$ cat src/rtl/hs_pkg.sv
// Shared types and constants for the req/ack clock-domain-crossing handshake.
package hs_pkg;

    typedef enum logic [1:0] {
        IDLE    = 2'd0,
        ASSERT  = 2'd1,
        RELEASE = 2'd2,
        ERROR   = 2'd3
    } hs_state_e;

    localparam logic MODE_4PH = 1'b0;
    localparam logic MODE_2PH = 1'b1;

endpackage

$ cat src/rtl/sync_ff_chain.sv
// Single-bit multi-flop synchronizer; output is the input after STAGES clocks.
module sync_ff_chain #(
    parameter int unsigned STAGES = 2
) (
    input  logic clk,
    input  logic rst_n,
    input  logic d_i,
    output logic q_o
);

    logic [STAGES-1:0] sync_q;

    always_ff @(posedge clk or negedge rst_n) begin
        if (!rst_n) begin
            sync_q <= '0;
        end else begin
            sync_q <= {sync_q[STAGES-2:0], d_i};
        end
    end

    assign q_o = sync_q[STAGES-1];

endmodule

$ cat src/rtl/cdc_handshake_tx.sv
// Source end of a req/ack CDC handshake: holds a word on data_out while req is pending,
// supports 4-phase and 2-phase signalling, with per-wait timeout and a transfer counter.
module cdc_handshake_tx
    import hs_pkg::*;
#(
    parameter int unsigned DATA_W      = 8,
    parameter int unsigned SYNC_STAGES = 2,
    parameter int unsigned TIMEOUT_CYC = 255,
    parameter int unsigned CNT_W       = 8
) (
    input  logic              clk,
    input  logic              rst_n,
    input  logic              ena,
    input  logic              mode,
    input  logic              src_valid,
    input  logic [DATA_W-1:0] src_data,
    output logic              src_ready,
    output logic              req_out,
    output logic [DATA_W-1:0] data_out,
    input  logic              ack_in,
    output logic              busy,
    output logic              timeout_err,
    input  logic              err_clr,
    output logic [CNT_W-1:0]  xfer_cnt
);

    localparam int unsigned TMO_W = (TIMEOUT_CYC > 1) ? $clog2(TIMEOUT_CYC) : 1;
    localparam bit TMO_EN = (TIMEOUT_CYC != 0);
    localparam logic [TMO_W-1:0] TMO_LAST = TMO_W'((TIMEOUT_CYC > 0) ? TIMEOUT_CYC - 1 : 0);

    hs_state_e         state_q, state_d;
    logic              req_q, req_d;
    logic [DATA_W-1:0] data_q, data_d;
    logic              mode_q, mode_d;
    logic [TMO_W-1:0]  tmo_q, tmo_d;
    logic [CNT_W-1:0]  xfer_q, xfer_d;
    logic              terr_q, terr_d;
    logic              abort_q, abort_d;
    logic              ack_s;
    logic              tmo_hit;

    sync_ff_chain #(
        .STAGES (SYNC_STAGES)
    ) u_ack_sync (
        .clk   (clk),
        .rst_n (rst_n),
        .d_i   (ack_in),
        .q_o   (ack_s)
    );

    assign src_ready   = rst_n && ena && (state_q == IDLE);
    assign busy        = (state_q != IDLE);
    assign req_out     = req_q;
    assign data_out    = data_q;
    assign timeout_err = terr_q;
    assign xfer_cnt    = xfer_q;

    always_comb begin
        state_d = state_q;
        req_d   = req_q;
        data_d  = data_q;
        mode_d  = mode_q;
        tmo_d   = tmo_q;
        xfer_d  = xfer_q;
        terr_d  = terr_q;
        abort_d = abort_q;
        tmo_hit = TMO_EN && (tmo_q == TMO_LAST);

        unique case (state_q)
            IDLE: begin
                if (src_valid && src_ready) begin
                    data_d  = src_data;
                    mode_d  = mode;
                    req_d   = (mode == MODE_2PH) ? ~req_q : 1'b1;
                    abort_d = 1'b0;
                    state_d = ASSERT;
                end
            end
            ASSERT: begin
                if ((mode_q == MODE_2PH) ? (ack_s == req_q) : ack_s) begin
                    if (mode_q == MODE_2PH) begin
                        xfer_d  = xfer_q + CNT_W'(1);
                        state_d = IDLE;
                    end else begin
                        req_d   = 1'b0;
                        state_d = RELEASE;
                    end
                end else if (tmo_hit) begin
                    terr_d  = 1'b1;
                    state_d = ERROR;
                end
            end
            RELEASE: begin
                if (!ack_s) begin
                    // A release entered from error recovery closes an aborted transfer.
                    if (!abort_q) begin
                        xfer_d = xfer_q + CNT_W'(1);
                    end
                    state_d = IDLE;
                end else if (tmo_hit) begin
                    terr_d  = 1'b1;
                    state_d = ERROR;
                end
            end
            ERROR: begin
                if (err_clr) begin
                    terr_d = 1'b0;
                    if (mode_q == MODE_2PH) begin
                        req_d   = ack_s;
                        state_d = IDLE;
                    end else begin
                        req_d   = 1'b0;
                        abort_d = 1'b1;
                        state_d = RELEASE;
                    end
                end
            end
            default: state_d = IDLE;
        endcase

        if (state_d != state_q) begin
            tmo_d = '0;
        end else if (state_q == ASSERT || state_q == RELEASE) begin
            tmo_d = tmo_q + TMO_W'(1);
        end
    end

    always_ff @(posedge clk or negedge rst_n) begin
        if (!rst_n) begin
            state_q <= IDLE;
            req_q   <= 1'b0;
            data_q  <= '0;
            mode_q  <= MODE_4PH;
            tmo_q   <= '0;
            xfer_q  <= '0;
            terr_q  <= 1'b0;
            abort_q <= 1'b0;
        end else begin
            state_q <= state_d;
            req_q   <= req_d;
            data_q  <= data_d;
            mode_q  <= mode_d;
            tmo_q   <= tmo_d;
            xfer_q  <= xfer_d;
            terr_q  <= terr_d;
            abort_q <= abort_d;
        end
    end

endmodule

$ cat config.mk
export PLATFORM = asap7
export DESIGN_NAME = cdc_handshake_tx
export DESIGN_NICKNAME = d
export VERILOG_FILES = /design/src/rtl/hs_pkg.sv /design/src/rtl/sync_ff_chain.sv /design/src/rtl/cdc_handshake_tx.sv
export SDC_FILE = /design/constraint.sdc
export NUM_CORES = 1
export LEC_CHECK = 0
export ABC_AREA = 1
export BUFFER_PORTS_ARGS = -buffer_cell BUFx2_ASAP7_75t_R
export CAP_MARGIN = 10
export CORE_AREA = 2.5 2.5 10.9 11.1
export CORNER = TC
export CTS_BUF_LIST = BUFx8_ASAP7_75t_R
export CTS_CLUSTER_DIAMETER = 8
export DETAILED_ROUTE_END_ITERATION = 7
export DIE_AREA = 0 0 13.4 13.6
export PLACE_DENSITY = 0.75
export SLEW_MARGIN = 20
export SYNTH_ARGS = -nofsm -noshare
export SYNTH_HDL_FRONTEND = slang
export SYNTH_SLANG_ARGS = --single-unit
$ cat constraint.sdc
# times in ps, capacitances in fF
create_clock -name clk -period 640 [get_ports clk]
set_input_delay 128 -clock clk [delete_from_list [all_inputs] [get_ports clk]]
set_output_delay 128 -clock clk [all_outputs]
set_load 2 [all_outputs]
* After elaboration in Yosys (flattened, before gate mapping)
Cells that the tools add are included.
** Storage, ports and cells
- Register bits after elaboration :: 32
- Bits of input ports :: 15
- Output and inout port bits :: 20
- Logic and storage cells :: 75
** Operators by class
- $add $sub $neg :: 2
- Equal/unequal tests :: 16
- Mux-type cells :: 31
- Bitwise gates (word level) :: 1
- Reduce and logical (&&, ||, !) cells :: 16
** Operators with widths (count)
- $mux W8 :: 6
- $add A8 B1 Y8 const B :: 2
- $ne A2 B2 Y1 const B :: 8
- $pmux W8 S2 :: 1
- $mux W1 :: 14
- $mux W2 :: 6
- $reduce_and A5 Y1 :: 2
- $eq A8 B8 Y1 const B :: 1
- $pmux W2 S4 :: 1
- $reduce_and A4 Y1 :: 2
- $reduce_bool A2 Y1 :: 4
- $pmux W1 S3 :: 2
- $reduce_bool A3 Y1 :: 2
- $eq A2 B2 Y1 const B :: 2
- $ne A2 B1 Y1 const B :: 2
- $logic_and A1 B1 Y1 :: 3
- $eq A2 B1 Y1 const B :: 1
- $logic_not A2 Y1 :: 1
- $ne A2 B2 Y1 :: 1
- $pmux W1 S2 :: 1
- $reduce_and A2 Y1 :: 1
- $eq A1 B1 Y1 :: 1
- $logic_or A1 B1 Y1 :: 1
- $not A1 Y1 :: 1

* Depth between registers and ports, before layout
Gate-level depths: netlist (run 1).
- Word-level depth :: 7
- Depth in mapped cells :: 8

* Hierarchy
From an unflattened synthesis (run 1), not the netlist that was laid out.
** Unflattened totals
- Cell total of the unflattened synthesis :: 196
- Area, all modules :: 27.279 µm²
** By module, submodules not included
- cdc_handshake_tx :: instances 1, cells each 191, area each 26.331 µm²
- sync_ff_chain :: instances 1, cells each 5, area each 0.948 µm²

* Least setup slack after synthesis (run 1)
No wires, ideal clock.
- Kind :: input to output
- From :: input rst_n
- To :: output src_ready
- Arrival time :: 194.6 ps
- Data required time :: 512.0 ps
- Path slack :: 317.4 ps
- Stages on the path :: 3
- Path buffers :: 1
- Path through :: NAND2x1 -> NOR2x1 -> BUFx2
** On the way
- Longest elaborated chain between the ends :: 2
** Ends and longest elaborated chain
- start: declaration :: RTL line cdc_handshake_tx.sv:12 : input logic rst_n,
- $logic_and A1 B1 Y1 (2 in a row) :: RTL line cdc_handshake_tx.sv:51 : assign src_ready = rst_n && ena && (state_q == IDLE);
- end: declaration :: RTL line cdc_handshake_tx.sv:17 : output logic src_ready,
Every way passes these cells.

* Worst setup path in the final report (run 1)
- From :: register state_q[0]
- To :: output src_ready
** On the way
- Longest elaborated chain between the ends :: 2
** Ends and longest elaborated chain
- start: declaration :: RTL line cdc_handshake_tx.sv:31 : hs_state_e state_q, state_d;
- start signal: assignment :: RTL line cdc_handshake_tx.sv:139 : state_q <= state_d;
- $logic_not A2 Y1 :: RTL line cdc_handshake_tx.sv:51
- $logic_and A1 B1 Y1 :: RTL line cdc_handshake_tx.sv:51
Every way passes these cells.

==> flow_results.org, run 1 <==
** Yosys
- After synthesis the netlist holds a flip-flop and latch count of 32.
- Part of the Yosys area used for sequential elements :: 41.4%
- In the synthesized netlist the async set-or-reset flop fraction comes to between 90% and 100%.
- Synthesis Warnings :: 1
- Post-Synthesis Mean Instance Area :: between 0.1 and 0.15 sq um
- Number of distinct standard cells referenced by the synthesized netlist :: 27
- After synthesis the cells add up to 29.3 sq um.
- After technology mapping, the gate count stands at between 200 and 250.
- Flip-flop cell with the highest count after synthesis :: DFFASRHQNx1

** GRT
- Total GRT Usage :: 3.62%
- Global-route wire length before repair :: between 800 and 900 microns
- The via count of the first global-routing pass came to 1752.
- Pin count of the biggest net entering global routing :: 33
- For this run the aggregate overflow at the end of global routing stands at 0.

** Setup path
- For flop-to-flop paths, the worst setup slack is roughly 300 ps.
- Of all nets on the critical path, the largest fanout is 12.
- The critical path starts at state_q[0]$_DFF_PN0_.
- STA classifies the critical path startpoint as a flop.
- Critical setup path kind :: flop to output pin
- The critical path goes through NAND2x2 -> NOR2x1 -> BUFx2.
- The startpoint identified for the worst register-to-register timing path is state_q[1]$_DFF_PN0_.
- For this design, the slowest cell found on the critical path is DFFASRHQNx1.
- In this run the critical register-to-register path is captured at tmo_q[5]$_DFFE_PN0P_.
- Endpoint kind of the worst setup timing path :: output pin
- R2R cell count :: 7
- Data arrival at the endpoint of the critical path :: 278 ps
- Highest cell delay on the worst timing path :: around 110 ps
- STA puts the critical path data required time at 512 ps.

** Routing
- First drt pass iteration count :: 3
- Total wire length after detailed routing :: between 500 and 600 microns
- Drt drc :: 0
- The routed layout has 1833 vias.
- Dividing the detail-routed wire length by the instance count gives ~1.5 microns.
- The detail route stage leaves a number of antenna-violating nets equal to 0.
- Dividing the detail-routed via count by the number of cells gives around 5.5.
- Iteration-0 DRC count of the detailed router :: 52

** Place
- # port buffers :: 34
- GP Congestion :: 0.478
- The wire-length estimate of the detail-placed layout is 417 microns.
- Worst slack at placement :: roughly 260 ps

** Clock network
- After clock tree synthesis, the clock-pin slew on the worst setup and hold paths is 14 ps.
- Hold-fix buffers, CTS :: 0
- Post-CTS setup buffer count :: 0
- Maximum level of the CTS H-tree :: 2
- TritonCTS clock tree :: done
- Root Buffer Master :: BUFx8
- TritonCTS Sinks :: 32
- After clock tree synthesis, the repair step resized 0 gates.
- No sink is reached through more buffers than the 2 on the longest clock path.
- The number of clock buffers added by TritonCTS is 5.
- At the later pin of the worst-skew pair, clock insertion delay measures between 40 and 50 ps.

** Floorplan
- Die area :: 182 sq um
- The floorplan step defined a core boundary enclosing 69.6 sq um.
- The initial utilization of the core area, before any placement, comes to 42.1%.
- Number of core rows :: 31
- The floorplan step set the die width to 13.4 microns.
- The die is between 10 and 15 microns tall.
- 35 I/O pins were placed.

** Pwr
- Leakage dissipation :: 0.0237 uW
- Largest vdd supply drop :: 2.02 mV
- Cell area power density :: between 7000 and 8000 nW/um^2

** Timing
- Crit share post-route :: 63.4%
- The worst pin sits at a relative slew slack of 58.5%.
- At the pin with the least slew margin, the transition time is between 100 and 150 ps.
- The worst path in the final design needs a cycle of 406 ps, including I/O delays and setup.
- Worst path setup slack after routing :: 234 ps
- Summed negative setup slack over all endpoints :: 0 ps
- Setup repair after global routing left no endpoint under its margin.
- Max Fclk :: ~2.5 GHz
- Setup violations remaining at the end of the flow were counted as 0.
- Final max-slew violation count :: 0
- Final hold violation count :: 0
- Worst clock skew :: roughly 2.1 ps

** Cells and area
- The final layout contains 287 nets.
- From synthesis to final layout, the design area changed by 20.9%.
- Total inserted antenna cells :: 0
- The multi-input combinational cells in the finished layout cover a total of 14.8 sq um.
- Summing all flip-flop and latch instances after layout gives 12.1 sq um.
- The library cell used most frequently in the layout, excluding fill and tap cells, is BUFx2.
- Total of fill cells in the finished design :: 373
- Commonest cells after routing, fill and taps aside :: BUFx2, DFFASRHQNx1, TIEHIx1
- Share of cells above drive strength 1 :: between 20% and 30%

** Worst hold path
- Min-Delay Path Depth :: 1
- The path class of the tightest hold or removal check is flop to flop.
- Endpoint with the worst hold slack :: u_ack_sync.sync_q[1]$_DFF_PN0_
- The worst hold path begins at u_ack_sync.sync_q[0]$_DFF_PN0_.

** Flow run
- Reported max-cap violation count :: 0

** Outcome
- Outcome :: complete, no violations
[per-stage QoR]
stage / cell area (sq um) / total power (uW) / utilization [%] / cells / hold slack [ps]
after global routing: 35.4 / 295 / 50.9 / 335 / 47.2
after global placement: 34.4 / 236 / 49.4 / 327 / 46.8
final: 35.4 / 283 / 50.9 / 335 / 45.1
after detailed placement: 34.4 / 237 / 49.4 / 327 / 47.2
after CTS: 35.4 / 286 / 50.9 / 335 / 45.0
after floorplan: 30.6 / 214 / - / 236 / 46.6
[power breakdown]
part | switching (uW) | internal [uW]
sequential | 23.1 | 72.6
clock | 21.4 | 27.8
combinational | 82.0 | 56.0
total | 126 | 156
[kinds of logic (layout without fill, tap and decap cells)]
| group | after synthesis | after routing | synth area share [%] |
|---|---|---|---|
| AND/OR/NAND/NOR | 79 | 79 | 28.9 |
| AO/OA/AOI/OAI | 41 | 41 | 15.1 |
| buffers and inverters | 40 | 77 | 7.77 |
| flip-flops | 32 | 32 | 41.4 |
| XOR/XNOR | 12 | 12 | 6.62 |
| other | 1 | 32 | 0.149 |
[worst max path at each step]
stage	end	cells after the start
after floorplan	src_ready	3
after global placement	src_ready	4
after detailed placement	src_ready	4
after CTS	src_ready	3
after global routing	src_ready	3
final	src_ready	3
[routing by layer]
metal | routed length, microns | track usage [%] | vias to the layer above
M5 | 9 | 0.856 | 0
M7 | 0 | 0 | -
M2 | 200 | 7.79 | 980
M1 | - | - | 751
M6 | 0 | 0 | 0
M4 | 67 | 2.59 | 16
M3 | 241 | 6.51 | 86
[worst max-delay path, delay by kind of cell, from the launching register on]
family                 cells  cell delay (ps)
DFF                        1              110
and+or+nand+nor            2               79
buffers and inverters      1               39
[synthesized netlist by cell type, types with 2 or more instances]
cell type | instances | area, sq um
INVx1 | 28 | 1.22
OR2x2 | 2 | 0.175
NOR3x1 | 13 | 2.08
INVx2 | 3 | 0.175
NAND2x1 | 22 | 1.92
BUFx6f | 3 | 0.437
OAI21x1 | 21 | 2.45
XOR2x2 | 9 | 1.44
NOR2x2 | 3 | 0.437
XNOR2x2 | 2 | 0.321
AO32x1 | 2 | 0.233
AOI21x1 | 5 | 0.583
NAND2x2 | 2 | 0.292
NOR2x1 | 13 | 1.14
DFFASRHQNx1 | 32 | 12.1
NAND3x1 | 4 | 0.642
AO21x1 | 11 | 0.962
INVx3 | 3 | 0.219
AND3x1 | 11 | 0.962
OA21x2 | 2 | 0.204
AND2x2 | 6 | 0.525
BUFx2 | 3 | 0.219
[registers in the layout, indices dropped and copies added (netlist names)]
signal and cells:
mode_q 1, state_q 2, u_ack_sync.sync_q 2, xfer_cnt 8, req_out 1, abort_q 1, tmo_q 8, timeout_err 1
data_out 8
[area by class of cell]
type	instances	share of cell area, %
Clock buffer	5	2.47
Clock inverter	3	0.494
Inverter	34	4.57
Multi-Input combinational cell	132	41.9
Sequential cell	32	34.3
Tap cell	62	5.10
Tie cell	32	3.95
Timing Repair Buffer	35	7.25
(Power assumes the default switching activity.)
==> inputs of run 2 (changes only) <==
==> constraint.sdc (replaced) <==
# times in ps, capacitances in fF
create_clock -name clk -period 425 [get_ports clk]
set_input_delay 85 -clock clk [delete_from_list [all_inputs] [get_ports clk]]
set_output_delay 85 -clock clk [all_outputs]
set_load 2 [all_outputs]
==> run 2 against run 1 <==
Against the previous run: hold slack worse by 5.6 ps; combinational power grew 54%; design area is 0.25% higher; first-iteration DRC count shrank 37%; total power increased by 51%; worst setup slack worse by 180 ps; largest power group unchanged.
==> flow_results.org, run 2 (synthesis results as in run 1) <==
** Outcome
- The flow ran to the end, and the final reports show no timing, DRC or antenna violations.

** Setup path
- Endpoint kind of the worst setup timing path :: output pin
- Critical Path Source Type :: flop
- Critical setup path kind :: flop to output pin
- In this run the worst path has a maximum fanout of 12.
- Data arrival at the endpoint of the critical path :: 281 ps
- Data on the critical path is required at its endpoint by 340 ps.

** GRT
- Pin count of the biggest net entering global routing :: 33
- The via count of the first global-routing pass was 1798.
- Total GRT Usage :: under 10%
- The first global-routing pass estimated 888 microns of wire.
- GRT Residual Overflow :: 0

** Clock network
- Post-CTS setup buffer count :: 0
- The clock passes through at most 2 buffers.
- The number of clock buffers added by TritonCTS is 5.
- Clock latency at the later pin of the worst-skew pair :: 47 ps
- TritonCTS built the clock tree.
- For this design, the sink count on the clock tree is 32.
- After clock tree synthesis, the clock-pin slew on the worst setup and hold paths is 14 ps.
- Maximum level of the CTS H-tree :: 2
- Hold repair after CTS inserted 0 buffers.
- The tree is rooted in a BUFx8.
- Resize count post-CTS :: 0

** Routing
- Dividing the detail-routed wire length by the instance count gives roughly 1.6 microns.
- After detailed routing, the number of vias per cell comes to 5.54.
- The final layout contains routed wiring with a total length of ~530 microns.
- The detailed router put a total of between 200 and 250 microns of wire on M2.
- Iteration-0 DRC count of the detailed router :: 33
- Count of antenna-violating nets left after detailed routing :: 0
- M3 layer wire length in the routed design :: 242 microns
- Drt drc :: 0
- The first detailed-routing pass took 6 iterations.
- For this block, the via count after detailed routing is approximately 1900.
- Top layer reached by signal wires :: M5
- After detailed routing, the M4 layer carries 67 microns of wire.

** Cells and area
- Leading cell type in the layout, fill and taps excluded :: BUFx2
- Fin nets :: 288
- The area growth from synthesis to layout is 21.2%.
- 0 antenna diodes ended up in the layout.
- Share of cells above drive strength 1 :: 27.7%
- Commonest cells after routing, fill and taps aside :: BUFx2, DFFASRHQNx1, TIEHIx1
- Final design utilization :: between 50% and 60%

** Timing
- Across all hold checks on the routed design, the worst slack comes to 39.5 ps.
- Once routing completed, OpenROAD measured the worst setup slack at 59.4 ps.
- Summed negative setup slack over all endpoints :: 0 ps
- Setup repair after global routing missed its margin :: false
- Slew of the pin with the lowest slew margin :: about 130 ps
- Final setup violation count :: 0
- Final max-slew violation count :: 0
- Final hold violation count :: 0
- Worst clock skew :: about 2.5 ps
- Derived from the worst setup path, the maximum achievable clock frequency is 2.74 GHz.
- The smallest clock period supported by the final layout is computed as 366 ps.
- Headroom to the max-slew limit came out at between 50% and 60%.
- Crit share post-route :: 86.0%

** Floorplan
- The floorplan has 31 rows.
- The floorplan step defined a die boundary enclosing 182 sq um.
- Y dimension of the die :: about 14 microns
- Io pins :: 35
- The core region is 69.6 sq um.
- Die X-Extent :: 13.4 microns
- Effective utilization at floorplan :: 42.1%

** Pwr
- Summed over all nets, the switching power comes to 191 uW.
- Of the total power, registers draw 33.0%.
- Leakage dissipation :: 0.0239 uW
- Net switching is 44.7% of the power.
- VDD sags by at most 2.80 mV.
- Clock network fraction of design power :: 17.2%
- The internal portion of the total power is roughly 240 uW.
- Dividing total power by cell area gives a power density of 12100 nW/um^2.
- Combinational cells account for 49.8% of the total power.

** Place
- Worst slack at placement :: 91.6 ps
- # port buffers :: 34
- Summed over all nets, the half-perimeter wirelength after detailed placement is between 400 and 500 microns.
- GP Congestion :: 0.478

** Worst hold path
- Class of the tightest hold or removal check :: primary input to flop

** Flow run
- Reported max-cap violation count :: 0
[run 2: cell count changes in the layout (fill, tap and decap cells not counted)]
cell   change
BUFx3      +1
[run 2: worst max-delay path, cell delays in order (launching register included)]
cell	delay, ps
DFFASRHQNx1	110
NAND2x2	34
NOR2x1	46
BUFx2	40
[run 2: power groups by stage]
stage / logic, uW / registers, uW / clock network (uW)
floorplan: 195 / 128 / 0
global placement: 214 / 143 / 0
detailed placement: 216 / 143 / 0
CTS: 216 / 142 / 74.8
global route: 226 / 143 / 77.9
finish: 213 / 141 / 73.7
[run 2: final timing paths]
path | from | depth (start not counted) | to | slack, ps
max in group asynchronous | rst_n | 2 | tmo_q[2]$_DFFE_PN0P_ | 328
hold reg to reg | u_ack_sync.sync_q[0]$_DFF_PN0_ | 1 | u_ack_sync.sync_q[1]$_DFF_PN0_ | 47
min in group asynchronous | rst_n | 2 | xfer_cnt[7]$_DFFE_PN0P_ | 69
setup reg to reg | state_q[0]$_DFF_PN0_ | 7 | tmo_q[6]$_DFFE_PN0P_ | 95
hold / removal | ack_in | 1 | u_ack_sync.sync_q[0]$_DFF_PN0_ | 39
setup / recovery | state_q[0]$_DFF_PN0_ | 3 | src_ready | 59
[run 2: metrics by stage]
stage,cell area (sq um),total power [uW],instances
after detailed placement,34.5,359,328
final,35.5,428,336
after CTS,35.5,433,336
after global placement,34.5,357,328
after floorplan,30.6,322,236
after global routing,35.5,447,336
[run 2: layer usage]
metal  up-vias  GRT usage (%)
M1         753              -
M2        1012           8.00
M3          80           6.96
M4          17           2.37
M5           0           1.22
M6           0              0
M7           -              0
[run 2: area by class of cell]
type / count / area, sq um
Sequential cell: 32 / 12.1
Tie cell: 32 / 1.40
Timing Repair Buffer: 36 / 2.65
Clock buffer: 5 / 0.875
Clock inverter: 3 / 0.175
Tap cell: 62 / 1.81
Inverter: 34 / 1.62
Multi-Input combinational cell: 132 / 14.8
Fill cell: 378 / 34.1
==> inputs of run 3 (changes only) <==
--- a/config.mk
+++ b/config.mk
@@ -15,6 +15,7 @@
 export DETAILED_ROUTE_END_ITERATION = 7
 export DIE_AREA = 0 0 13.4 13.6
 export PLACE_DENSITY = 0.75
+export RECOVER_POWER = 100
 export SLEW_MARGIN = 20
 export SYNTH_ARGS = -nofsm -noshare
 export SYNTH_HDL_FRONTEND = slang
==> run 3 against run 2 <==
Against the previous run: cell count unchanged; sequential power about the same; clock power barely moved; utilization decreased by 0.42 points; global-route usage is the same; clock-buffer cell count unchanged; total power fell by 1.5%; die area did not move; hold slack improved by 0.055 ps; largest power group unchanged.
==> flow_results.org, run 3 (synthesis results as in run 1) <==
** Outcome
- Outcome :: complete, no violations

** Pwr
- Largest vdd supply drop :: between 2 and 3 mV
- Summed over all nets, the switching power comes to 188 uW.
- Share of power burned in combinational logic :: 49.3%
- Net switching is 44.6% of the power.
- Leakage dissipation :: between 0.02 and 0.025 uW
- Clock network fraction of design power :: ~18%
- Sequential fraction of design power :: 33.2%
- Internal power comes to ~230 uW.
- The design draws 422 uW.
- Cell area power density :: 12000 nW/um^2

** Worst hold path
- The startpoint identified for the worst hold timing path is ack_in.
- Min-Delay Path Depth :: 1
- Class of the tightest hold or removal check :: primary input to flop

** Timing
- Max Fclk :: 2.74 GHz
- Counting I/O delays and the setup requirement, the final critical path takes 366 ps.
- The count of final hold-check violations is 0.
- Setup repair after global routing missed its margin :: false
- Of the available clock period, the critical path in the final layout requires between 80% and 90%.
- In the post-route analysis, the smallest setup slack over all paths is 59.4 ps.
- Worst clock skew :: roughly 2.6 ps
- Slew of the pin with the lowest slew margin :: 142 ps
- Summed negative setup slack over all endpoints :: 0 ps
- Final max-slew violation count :: 0
- The worst pin sits at a relative slew slack of 55.6%.
- Setup violations remaining at the end of the flow were counted as 0.

** Cells and area
- In the layout the commonest cells are BUFx2, INVx1, DFFASRHQNx1, TIEHIx1, NAND2x1.
- Share of cells above drive strength 1 :: between 20% and 30%
- Across the whole layout, storage elements account for 12.1 sq um.
- Fill cells in the final layout number around 380.
- Final design utilization :: between 50% and 60%
- The number of antenna diodes in the final layout is 0.
- Area added between synthesis and finish :: 20.2%
- Leading cell type in the layout, fill and taps excluded :: BUFx2
- Summing all multi-input logic gate instances after layout gives 14.7 sq um.
- Fin nets :: around 290

** Clock network
- Root Buffer Master :: BUFx8
- Clock latency at the later pin of the worst-skew pair :: 48 ps
- Worst-case clock buffer depth :: 2
- The number of gates resized after CTS was 0.
- After clock tree synthesis, the setup repair step added 0 buffers.
- TritonCTS built the clock tree.
- Num CTS Buffers :: 5
- The clock drives 32 sinks.
- Hold-fix buffers, CTS :: 0
- The H-tree was split into 2 levels.
- Clock transition at the registers of the reported paths :: 15 ps

** Place
- During placement, the flow inserted port buffers numbering 34.
- HPWL after detailed placement :: 431 microns
- At the end of routability-driven placement, the weighted congestion stood at roughly 0.48.
- Prior to clock tree synthesis, the placed netlist has a worst setup slack of 91.6 ps.

** Flow run
- Across the run, the number of max-cap violations was 0.

** GRT
- For this run, the total global-route usage over all layers was measured as ~3.8%.
- The total overflow left after global routing is 0.
- The first global-routing pass estimated 888 microns of wire.
- Entering global routing, the biggest net connects 33 pins.
- Via count of the first global-routing pass :: 1798

** Setup path
- Worst reg2reg startpoint :: state_q[0]$_DFF_PN0_
- STA puts the critical path data required time at about 340 ps.
- Highest cell delay on the worst timing path :: 86 ps
- Walking the worst path, the cells encountered are BUFx2 -> NAND2x2 -> NOR2x1 -> BUFx2.
- Critical Path Source Type :: flop
- In this run the worst path has a maximum fanout of 12.
- Grouping stages by cell kind, the critical path spends the most delay in flip-flops.
- Number of gates on the worst path with buffers counted :: 4
- The most critical setup path has its startpoint at state_q[1]$_DFF_PN0_.
- R2R cell count :: 6
- Together, buffers and inverters on the worst path number 2.
- The cell that appears most often on the critical path is BUFx2.
- The critical path is of the flop to output pin type.
- At the worst endpoint, the arrival time is about 280 ps.
- The slowest stage of the critical path is the DFFASRHQNx1 cell.
- Endpoint kind of the worst setup timing path :: output pin

** Floorplan
- Core region area :: 69.6 sq um
- Die X-Extent :: around 13 microns
- Measured along the y axis, the die boundary spans roughly 14 microns.
- Number of core rows :: 31
- Effective utilization at floorplan :: 42.1%
- The die covers 182 sq um.
- Io pins :: 35

** Routing
- Iteration-0 DRC count of the detailed router :: 40
- Total via count after detailed routing :: 1871
- Count of antenna-violating nets left after detailed routing :: 0
- Average wire length per cell after detail routing :: between 1.5 and 2 microns
- Drt drc :: 0
- Detailed-route vias per instance :: 5.57
- Total wire length after detailed routing :: 537 microns
- First drt pass iteration count :: 4
-- run 3: cell types whose count changed in the layout (fill, tap and decap cells not counted) --
cell,previous run,this run
BUFx2,34,36
INVx2,4,3
INVx3,4,2
OR3x2,1,0
NAND2x1,22,23
BUFx3,2,0
NOR2x2,3,1
OR3x1,1,2
NOR2x1,13,15
INVx1,29,32
NAND2x2,2,1
-- run 3: power groups by stage --
| stage | Clock (uW) | Sequential, uW | Combinational (uW) |
|---|---|---|---|
| global placement | 0 | 143 | 214 |
| finish | 73.7 | 140 | 208 |
| floorplan | 0 | 128 | 195 |
| CTS | 74.8 | 142 | 216 |
| global route | 77.9 | 142 | 220 |
| detailed placement | 0 | 143 | 216 |
-- run 3: final cells by class --
| class | count | share of cell area [%] |
|---|---|---|
| well taps | 62 | 5.13 |
| tie cells | 32 | 3.98 |
| clock buffers | 5 | 2.48 |
| inverters | 34 | 4.39 |
| repair buffers | 36 | 7.45 |
| clock inverters | 3 | 0.497 |
| flip-flops and latches | 32 | 34.5 |
| multi-input cells | 132 | 41.6 |
-- run 3: routing by layer --
layer,routed length (microns),global-route usage (%),up-vias
M3,243,6.96,79
M4,68,2.37,18
M1,-,-,753
M2,205,8.00,1021
M7,0,0,-
M5,19,1.22,0
M6,0,0,0
-- run 3: metrics by stage --
stage	cells	hold WS, ps	instance area, sq um
after floorplan	236	46.6	30.6
after global placement	328	50.0	34.5
after detailed placement	328	51.0	34.5
after CTS	336	39.2	35.5
after global routing	336	38.8	35.2
final	336	39.5	35.2
-- run 3: path summary, 6_finish.rpt --
check	end	slack (ps)
max	src_ready	59
min	u_ack_sync.sync_q[0]$_DFF_PN0_	40
max in group asynchronous	tmo_q[3]$_DFFE_PN0P_	310
max reg2reg	xfer_cnt[6]$_DFFE_PN0P_	76
min reg2reg	u_ack_sync.sync_q[1]$_DFF_PN0_	47
min in group asynchronous	xfer_cnt[0]$_DFFE_PN0P_	82
